**config.mk**
```make
export PLATFORM = asap7
export DESIGN_NAME = fifo_write_ctrl
export DESIGN_NICKNAME = d
export VERILOG_FILES = /design/src/rtl/fifo_pkg.sv /design/src/rtl/gray_decoder.sv /design/src/rtl/ptr_sync_2ff.sv /design/src/rtl/fifo_write_ctrl.sv
export SDC_FILE = /design/constraint.sdc
export NUM_CORES = 1
export LEC_CHECK = 0
export BUFFER_PORTS_ARGS = -buffer_cell BUFx2_ASAP7_75t_R
export CORE_UTILIZATION = 49
export CORNER = TC
export DETAILED_ROUTE_END_ITERATION = 7
export HOLD_SLACK_MARGIN = 2.0
export PLACE_DENSITY = 0.88
export REMOVE_ABC_BUFFERS = 1
export SKIP_CTS_REPAIR_TIMING = 1
export SYNTH_ARGS = -nofsm -noshare
export SYNTH_HDL_FRONTEND = slang
export SYNTH_HIERARCHICAL = 1
export SYNTH_MINIMUM_KEEP_SIZE = 0
export SYNTH_SLANG_ARGS = --single-unit
```
**constraint.sdc**
```tcl
# times in ps, capacitances in fF
create_clock -name write_clk -period 250 [get_ports write_clk]
set_clock_uncertainty 10 [all_clocks]
set_input_delay 12.5 -clock write_clk [delete_from_list [all_inputs] [get_ports write_clk]]
set_output_delay 12.5 -clock write_clk [all_outputs]
set_load 1 [all_outputs]
```
**src/rtl/fifo_pkg.sv**
```systemverilog
// Shared definitions for the asynchronous FIFO: default address width,
// pointer width and the binary-to-Gray helper used by both clock domains.
package fifo_pkg;

  localparam int ADDR_W = 3;
  localparam int PTR_W  = ADDR_W + 1;

  // Works on a 32-bit container so any pointer width can cast the result down.
  function automatic logic [31:0] bin2gray(input logic [31:0] bin);
    return bin ^ (bin >> 1);
  endfunction

endpackage

```
**src/rtl/gray_decoder.sv**
```systemverilog
// Gray-to-binary decoder, parameterised in width (default matches the
// FIFO pointer width).
module gray_decoder #(
  parameter int W = fifo_pkg::PTR_W
) (
  input  logic [W-1:0] gray,
  output logic [W-1:0] bin
);

  // Each binary bit is the XOR of all Gray bits at or above it.
  always_comb begin
    bin = '0;
    bin[W-1] = gray[W-1];
    for (int i = W - 2; i >= 0; i--) begin
      bin[i] = bin[i+1] ^ gray[i];
    end
  end

endmodule

```
**src/rtl/ptr_sync_2ff.sv**
```systemverilog
// Two-stage flip-flop synchroniser for a Gray-coded pointer crossing into
// the local clock domain.
module ptr_sync_2ff #(
  parameter int W = fifo_pkg::PTR_W
) (
  input  logic         clk,
  input  logic         rst_n,
  input  logic [W-1:0] d,
  output logic [W-1:0] q
);

  logic [W-1:0] rq1;

  always_ff @(posedge clk or negedge rst_n) begin
    if (!rst_n) begin
      rq1 <= '0;
      q   <= '0;
    end else begin
      rq1 <= d;
      q   <= rq1;
    end
  end

endmodule

```
**src/rtl/fifo_write_ctrl.sv**
```systemverilog
// Write-side pointer and registered full-flag controller of the async FIFO.
// Optional sticky overflow flag is built when FIFO_OVERFLOW_EN is defined.
module fifo_write_ctrl
  import fifo_pkg::*;
#(
  parameter int ADDR_W = fifo_pkg::ADDR_W
) (
  input  logic              write_clk,
  input  logic              rst_n,
  input  logic              wr_en,
  input  logic [ADDR_W:0]   read_ptr_gray,
  output logic [ADDR_W:0]   write_ptr_gray,
  output logic [ADDR_W-1:0] write_addr,
  output logic              mem_we,
  output logic              full
`ifdef FIFO_OVERFLOW_EN
  ,
  output logic              overflow
`endif
);

  localparam int PW = ADDR_W + 1;

  logic [PW-1:0] write_ptr;
  logic [PW-1:0] write_ptr_next;
  logic [PW-1:0] write_gray_next;
  logic [PW-1:0] rq2;
  logic [PW-1:0] rptr_bin;
  logic          accept;
  logic          full_next;

  ptr_sync_2ff #(.W(PW)) u_rptr_sync (
    .clk   (write_clk),
    .rst_n (rst_n),
    .d     (read_ptr_gray),
    .q     (rq2)
  );

  gray_decoder #(.W(PW)) u_rptr_dec (
    .gray (rq2),
    .bin  (rptr_bin)
  );

  assign accept          = wr_en & ~full;
  assign mem_we          = accept;
  assign write_addr      = write_ptr[ADDR_W-1:0];
  assign write_ptr_next  = write_ptr + {{ADDR_W{1'b0}}, accept};
  assign write_gray_next = PW'(bin2gray(32'(write_ptr_next)));

  // Full looks ahead at the post-write pointer so the last free slot flags full on its own edge.
  assign full_next = (write_ptr_next[ADDR_W] != rptr_bin[ADDR_W]) &&
                     (write_ptr_next[ADDR_W-1:0] == rptr_bin[ADDR_W-1:0]);

  always_ff @(posedge write_clk or negedge rst_n) begin
    if (!rst_n) begin
      write_ptr      <= '0;
      write_ptr_gray <= '0;
      full           <= 1'b0;
    end else begin
      write_ptr      <= write_ptr_next;
      write_ptr_gray <= write_gray_next;
      full           <= full_next;
    end
  end

`ifdef FIFO_OVERFLOW_EN
  always_ff @(posedge write_clk or negedge rst_n) begin
    if (!rst_n) begin
      overflow <= 1'b0;
    end else if (wr_en && full) begin
      overflow <= 1'b1;
    end
  end
`endif

endmodule

```
After elaboration in Yosys (flattened, before gate mapping):

Cells that the tools add are included.

* logic and storage cells: 15
* flip-flop bits (word level): 17
* output and inout bits: 9

* reduce and logical (&&, ||, !) cells: 1
* bitwise gates (word level): 6
* add/sub/neg operators: 1
* equality and inequality tests: 2

Operators with widths (count)
* $add 4x1->4: 1
* $xor 4x3->4: 1
* $eq 3x3->1: 1
* $xor 1x1->1: 3
* $and 1x1->1: 1
* $logic_and 1x1->1: 1
* $ne 1x1->1: 1
* $not 1->1: 1

Longest topological paths before layout:

Gate-level depths: netlist of run 1.

* word-level depth: 5
* depth in mapped cells: 7
* gate-level depth less buffers: 7

By module:

The synthesis of run 1 kept the hierarchy.

Modules (own cells, without submodules)
* fifo_write_ctrl: cells an instance 46, seq. area each 3.033 um2, area an instance 6.838 um2, times used 1
* ptr_sync_2ff: cells an instance 17, seq. area each 3.033 um2, area an instance 3.660 um2, times used 1
* gray_decoder: cells an instance 5, seq. area each 0.000 um2, area an instance 0.744 um2, times used 1

Worst setup path before layout of run 1:

Ideal clock, no wire load.

* path kind: register to register
* start: register u_rptr_sync.q[3]
* end: register full
* arrival: 219.6 ps
* stages on the path, launching flop included: 8
* path slack: 0.7 ps
* setup time: 19.7 ps
* path buffers: 0
* path through: DFFASRHQNx1 > INVx3 > XOR2x2 > XNOR2x1 > INVx1 > AND3x1 > AO211x2 > AND3x2

* longest elaborated chain between the ends: 5
* elaborated cells between the ends (all ways): 6
* those cells by class: eq/ne (2); bitwise (3); reduce/logical (1)

RTL lines
* from (decl): line ptr_sync_2ff.sv:9 `output logic [W-1:0] q`
* from (signal assigned): line ptr_sync_2ff.sv:20 `q <= rq1;`
* $xor 1x1->1: line gray_decoder.sv:15 `bin[i] = bin[i+1] ^ gray[i];`
* via rptr_bin[2]: line fifo_write_ctrl.sv:28 `logic [PW-1:0] rptr_bin;`
* $xor 1x1->1 (2 in series): line gray_decoder.sv:15
* via rptr_bin[0]: line fifo_write_ctrl.sv:28
* $eq 3x3->1: line fifo_write_ctrl.sv:52 `(write_ptr_next[ADDR_W-1:0] == rptr_bin[ADDR_W-1:0]);`
* $logic_and 1x1->1: line fifo_write_ctrl.sv:51 `assign full_next = (write_ptr_next[ADDR_W] != rptr_bin[ADDR_W]) &&`
* via full_next: line fifo_write_ctrl.sv:30 `logic full_next;`
* to (signal assigned): line fifo_write_ctrl.sv:62 `full <= full_next;`
* to (decl): line fifo_write_ctrl.sv:15 `output logic full`

The timed path passes the listed nets, and every way through them passes these cells.

Worst setup path after layout of run 1:

* start: register u_rptr_sync.q[1]
* end: register full

* longest elaborated chain between the ends: 4

RTL lines (line)
* $xor 1x1->1 (2 in series): gray_decoder.sv:15
* via rptr_bin[0]: fifo_write_ctrl.sv:28
* $eq 3x3->1: fifo_write_ctrl.sv:52
* $logic_and 1x1->1: fifo_write_ctrl.sv:51
* via full_next: fifo_write_ctrl.sv:30

The timed path passes the listed nets, and every way through them passes these cells.

==> results of run 1 <==
-- cell usage after synthesis, drive strengths merged --
master,number,area [um2]
AND2,3,0.262
AO211,1,0.233
AND3,3,0.277
BUF,2,0.160
XNOR2,9,1.49
NOR2,2,0.175
NOR3,1,0.160
TIEHI,2,0.0875
INV,19,1.09
OA21,1,0.102
XOR2,3,0.496
DFFASRHQN,16,6.07
NAND2,2,0.233
AOI22,1,0.146
OR3,3,0.262
-- routing by layer --
layer	routed length (um)	GRT usage (%)	share of wire, %
M5	4	1.97	2.8
M7	0	0	0
M6	0	0	0
M3	78	9.09	54
M2	45	6.74	31
M4	16	2.79	11
-- power by group --
group	internal, mW	switching [mW]	total [mW]
combinational	0.0860	0.0623	0.148
clock	0.0257	0.0235	0.0493
sequential	0.0974	0.0169	0.114
-- logic make-up after synthesis --
group | after synthesis | share of synthesized area (%)
flip-flops | 16 | 54.0
other | 2 | 0.778
buffers and inverters | 21 | 11.2
AND/OR/NAND/NOR | 14 | 12.2
AO/OA/AOI/OAI | 3 | 4.28
XOR/XNOR | 12 | 17.6
-- flip-flops by register name, indices dropped and copies added (netlist names) --
signal	flops
write_ptr	4
u_rptr_sync/rq1	4
full	1
u_rptr_sync/q	4
write_ptr_gray	3
-- worst reg2reg max path, stage by stage, from the launching register on --
cell,delay [ps]
DFFASRHQNx1,69
INVx3,12
XNOR2x2,37
XNOR2x1,25
INVx1,12
AND3x1,25
AO211x2,23
AND3x2,26
-- worst min path at each step --
stage / from / slack, ps / end
after global routing: read_ptr_gray[0] / 4 / u_rptr_sync/rq1[0]$_DFF_PN0_
after global placement: read_ptr_gray[1] / 8 / u_rptr_sync/rq1[1]$_DFF_PN0_
after floorplan: rst_n / -19 / full$_DFF_PN0_
after detailed placement: read_ptr_gray[3] / 8 / u_rptr_sync/rq1[3]$_DFF_PN0_
final: rst_n / 5 / write_ptr_gray[0]$_DFF_PN0_
after CTS: read_ptr_gray[0] / -45 / u_rptr_sync/rq1[0]$_DFF_PN0_
-- cell type report --
| type | instances | area, um2 | area share (%) |
|---|---|---|---|
| Sequential cell | 16 | 6.07 | 38.7 |
| Timing Repair Buffer | 35 | 2.61 | 16.6 |
| Inverter | 19 | 1.09 | 6.97 |
| Multi-Input combinational cell | 29 | 3.83 | 24.4 |
| Tap cell | 34 | 0.991 | 6.32 |
| Tie cell | 16 | 0.700 | 4.46 |
| Clock buffer | 4 | 0.394 | 2.51 |
-- through the flow --
step | power, mW | hold WS (ps) | TNS [ps] | setup WS (ps) | instances
global placement | 0.259 | 7.98 | 0 | 3.38 | 132
detailed placement | 0.261 | 7.96 | -3.23 | -3.23 | 132
CTS | 0.308 | -45.4 | -5.58 | -5.58 | 136
global route | 0.323 | 3.80 | -9.40 | -9.40 | 153
finish | 0.312 | 5.21 | -2.70 | -2.70 | 153
floorplan | 0.225 | -18.7 | -0.600 | -0.600 | 80
==> impl_metrics.env, run 1 <==
export IMPL_status="complete, but fails checks"
export IMPL_violations="negative setup slack"
export IMPL_vias=662
export IMPL_final_max_slew_viol_count=0
export IMPL_drt_iter0_markers=13
export IMPL_min_period_ps=253
export IMPL_synth_seq_cells=16
export IMPL_gp_congestion=0.458
export IMPL_drtAntennaViolNets=0
export IMPL_rsz0062_at_grt="true"
export IMPL_dieArea_um2=46.1
export IMPL_syn_mean_instance_area_um2=0.165
export IMPL_final_common_cell="BUFx2"
export IMPL_yosysWarnings=34
export IMPL_ios=16
export IMPL_synthCells=68
export IMPL_critPathArrivalTime_ps=273
export IMPL_drv_cap=0
export IMPL_r2r_start="u_rptr_sync/q[1]$_DFF_PN0_"
export IMPL_startpoint="u_rptr_sync/q[1]$_DFF_PN0_"
export IMPL_postLayoutCoreUtil_pct=71.9
export IMPL_path_delay_family="flip-flops"
export IMPL_r2r_slack_ps=-3
export IMPL_endpoint="full$_DFF_PN0_"
export IMPL_nFillCells=118
export IMPL_start_kind="flip-flop"
export IMPL_timing_worst_slew_pin_value_ps=70.1
export IMPL_wl_um=145
export IMPL_cp_data_required_time_ps=271
export IMPL_clock_sinks=16
export IMPL_hold_path_class="input pin to async pin"
export IMPL_endpoint_kind="flip-flop"
export IMPL_final_nets=127
export IMPL_cts_tree="built"
export IMPL_crit_slowest_cell="DFFASRHQNx1"
export IMPL_initial_core_util_pct=51.5
export IMPL_diodes=0
export IMPL_grt_pass1_wl_um=235
export IMPL_cts_max_level=1
export IMPL_ys_types=21
export IMPL_reg2regPathDepth=7
export IMPL_post_dp_cell_area_um2=14.0
export IMPL_wire_per_inst_um=0.948
export IMPL_fin_ws_ps=-2.70
export IMPL_hpwl_um=110
export IMPL_vias_per_cell=4.33
export IMPL_final_cell_mix="BUFx2 (34), DFFASRHQNx1 (16), TIEHIx1 (16), INVx1 (10), INVx3 (9)"
export IMPL_die_h_um=6.79
export IMPL_cts_root_buffer="BUFx2"
export IMPL_grt_overflow_total=0
export IMPL_cp_cell_sequence="INVx3 > XNOR2x2 > XNOR2x1 > INVx1 > AND3x1 > AO211x2 > AND3x2"
export IMPL_cp_depth=7
export IMPL_final_cell_area_um2=15.7
export IMPL_max_slew_margin_pct=78.1
export IMPL_core_um2=21.8
export IMPL_critPathBufInv=2
export IMPL_ys_seq_area_share_pct=54.0
export IMPL_rr_endpoint="full$_DFF_PN0_"
export IMPL_clk_latency_ps=44
export IMPL_fp_dieW_um=6.79
export IMPL_area_delta_synth_final_pct=39.6
export IMPL_drtPass1Iterations=3
export IMPL_cts_made_buffers=3
export IMPL_grt_max_degree=17
export IMPL_critPathMaxFanout=3
export IMPL_finalSetupViolCount=1
export IMPL_synth_area_um2=11.2
export IMPL_port_buffers=15
export IMPL_finalHoldViolations=0
export IMPL_ir_drop_mv=8.92
export IMPL_rows=17
export IMPL_powerDensity_nw_per_um2=19900
export IMPL_clk_path_buf_depth=2
export IMPL_grt_pass1_vias=641
export IMPL_drive_above_1_share_pct=52.9
export IMPL_worstSetupPathType="flip-flop to flip-flop"
export IMPL_post_route_period_util_pct=101
export IMPL_grt_total_usage_pct=4.21
export IMPL_drc=0
export IMPL_slowest_delay_ps=69
export IMPL_p_leak_nw=9.66
export IMPL_clk_pin_slew_ps=29
export IMPL_fmax_ghz=3.96
No activity file was read; power rests on OpenSTA's default activity.
==> run 2: changes to the inputs <==
--- a/config.mk
+++ b/config.mk
@@ -12,7 +12,6 @@
 export HOLD_SLACK_MARGIN = 2.0
 export PLACE_DENSITY = 0.88
 export REMOVE_ABC_BUFFERS = 1
-export SKIP_CTS_REPAIR_TIMING = 1
 export SYNTH_ARGS = -nofsm -noshare
 export SYNTH_HDL_FRONTEND = slang
 export SYNTH_HIERARCHICAL = 1
==> impl_metrics.env, run 2 (synthesis gave the netlist of run 1 again) <==
export IMPL_cts_max_level=1
export IMPL_timing_worst_slew_pin_value_ps=70.4
export IMPL_area_delta_synth_final_pct=39.6
export IMPL_p_leak_nw=9.66
export IMPL_multi_input_area_um2=3.83
export IMPL_fin_ws_ps=-1.57
export IMPL_power_switching_uw=103
export IMPL_min_period_ps=252
export IMPL_initial_core_util_pct=51.5
export IMPL_post_dp_cell_area_um2=14.0
export IMPL_gp_congestion=0.458
export IMPL_critPathArrivalTime_ps=272
export IMPL_powerDensity_nw_per_um2=19900
export IMPL_violations="negative setup slack"
export IMPL_largestRegisters="u_rptr_sync/q x4, u_rptr_sync/rq1 x4, write_ptr x4"
export IMPL_rows=17
export IMPL_hold_worst_slack_ps=5.60
export IMPL_cp_data_required_time_ps=270
export IMPL_clk_pin_slew_ps=28
export IMPL_drtPass1Iterations=2
export IMPL_final_cell_area_um2=15.7
export IMPL_ir_drop_mv=7.73
export IMPL_total_power_uw=312
export IMPL_finalSetupViolCount=1
export IMPL_vias_per_cell=4.39
export IMPL_ios=16
export IMPL_clock_sinks=16
export IMPL_drc=0
export IMPL_final_max_slew_viol_count=0
export IMPL_cts_root_buffer="BUFx2"
export IMPL_diodes=0
export IMPL_worstSetupPathType="flip-flop to flip-flop"
export IMPL_dieArea_um2=46.1
export IMPL_port_buffers=15
export IMPL_clkPwrFrac_pct=15.6
export IMPL_dp_slack_ps=-3.23
export IMPL_post_route_period_util_pct=101
export IMPL_core_um2=21.8
export IMPL_critPathMaxFanout=3
export IMPL_r2r_slack_ps=-2
export IMPL_grt_pass1_vias=728
export IMPL_endpoint_kind="flip-flop"
export IMPL_fp_dieW_um=6.79
export IMPL_status="complete, but fails checks"
export IMPL_cts_tree="built"
export IMPL_grt_total_usage_pct=4.88
export IMPL_vias=672
export IMPL_finalHoldViolations=0
export IMPL_hpwl_um=110
export IMPL_clk_latency_ps=43
export IMPL_die_h_um=6.79
export IMPL_wire_per_inst_um=0.980
export IMPL_grt_overflow_total=0
export IMPL_power_internal_uw=209
export IMPL_max_slew_margin_pct=78.0
export IMPL_rsz0062_at_grt="true"
export IMPL_cts_made_buffers=3
export IMPL_fmax_ghz=3.97
export IMPL_clk_path_buf_depth=2
export IMPL_start_kind="flip-flop"
export IMPL_drv_cap=0
export IMPL_drive_above_1_share_pct=52.9
export IMPL_nFillCells=119
export IMPL_drt_iter0_markers=17
export IMPL_final_nets=127
export IMPL_grt_max_degree=17
export IMPL_power_frac_seq_pct=36.7
export IMPL_final_common_cell="BUFx2"
export IMPL_final_cell_mix="BUFx2 (34), DFFASRHQNx1 (16), TIEHIx1 (16), INVx1 (10), INVx3 (9)"
export IMPL_hold_path_class="input pin to async pin"
export IMPL_switching_share_pct=33.0
export IMPL_wl_um=150
export IMPL_drtAntennaViolNets=0
export IMPL_p_comb_share_pct=47.7
export IMPL_area_sequential_um2=6.07
export IMPL_grt_pass1_wl_um=270
## run 2: cell counts in the layout (fill, tap and decap cells not counted)
No cell type changed its count.
## run 2: metrics by stage
step | utilization, % | instances | TNS [ps]
floorplan | - | 80 | -0.600
global placement | 64.4 | 132 | 0
detailed placement | 64.4 | 132 | -3.23
CTS | 71.9 | 153 | -2.97
global route | 71.9 | 153 | -8.52
finish | 71.9 | 153 | -1.57
## run 2: power by group through the flow
stage | combinational (mW) | sequential [mW] | clock [mW]
final | 0.149 | 0.114 | 0.0487
after global routing | 0.157 | 0.116 | 0.0522
after CTS | 0.150 | 0.114 | 0.0496
after detailed placement | 0.144 | 0.117 | 0
after global placement | 0.142 | 0.116 | 0
after floorplan | 0.107 | 0.118 | 0
## run 2: metal layers
layer	wire (um)	GRT usage, %	part of all wire (%)	vias to the layer above
M1	-	-	-	271
M2	45	7.45	30	368
M3	83	11.6	55	25
M4	17	2.60	11	8
M5	4	1.97	2.7	0
M6	0	0	0	0
M7	0	0	0	-
## run 2: repair_timing
| action | CTS | global route |
|---|---|---|
| resized for setup | 0 | 0 |
| setup endpoints to repair | 1 | 1 |
| hold buffers | 16 | 0 |
| endpoints found under the hold margin | 21 | 0 |
| pin swaps | 2 | 1 |
| cloned | 0 | 0 |
| setup buffers | 1 | 0 |
## run 2: area by class of cell
type,instances,share of cell area [%]
Inverter,19,6.97
Sequential cell,16,38.7
Clock buffer,4,2.51
Tap cell,34,6.32
Timing Repair Buffer,35,16.6
Tie cell,16,4.46
Multi-Input combinational cell,29,24.4
## run 2: final timing paths
| path | from | endpoint | cells past startpoint |
|---|---|---|---|
| worst max register to register | u_rptr_sync/q[1]$_DFF_PN0_ | full$_DFF_PN0_ | 7 |
| min in group write_clk | read_ptr_gray[2] | u_rptr_sync/rq1[2]$_DFF_PN0_ | 4 |
| max in group asynchronous | rst_n | write_ptr_gray[1]$_DFF_PN0_ | 4 |
| worst min-delay path | rst_n | write_ptr_gray[0]$_DFF_PN0_ | 4 |
| worst max-delay path | u_rptr_sync/q[1]$_DFF_PN0_ | full$_DFF_PN0_ | 7 |
| worst min register to register | u_rptr_sync/rq1[2]$_DFF_PN0_ | u_rptr_sync/q[2]$_DFF_PN0_ | 1 |
## run 2: worst max-delay path, cell delays in order (launching register included)
cell         delay (ps)
DFFASRHQNx1          68
INVx3                12
XNOR2x2              37
XNOR2x1              24
INVx1                12
AND3x1               25
AO211x2              23
AND3x2               26
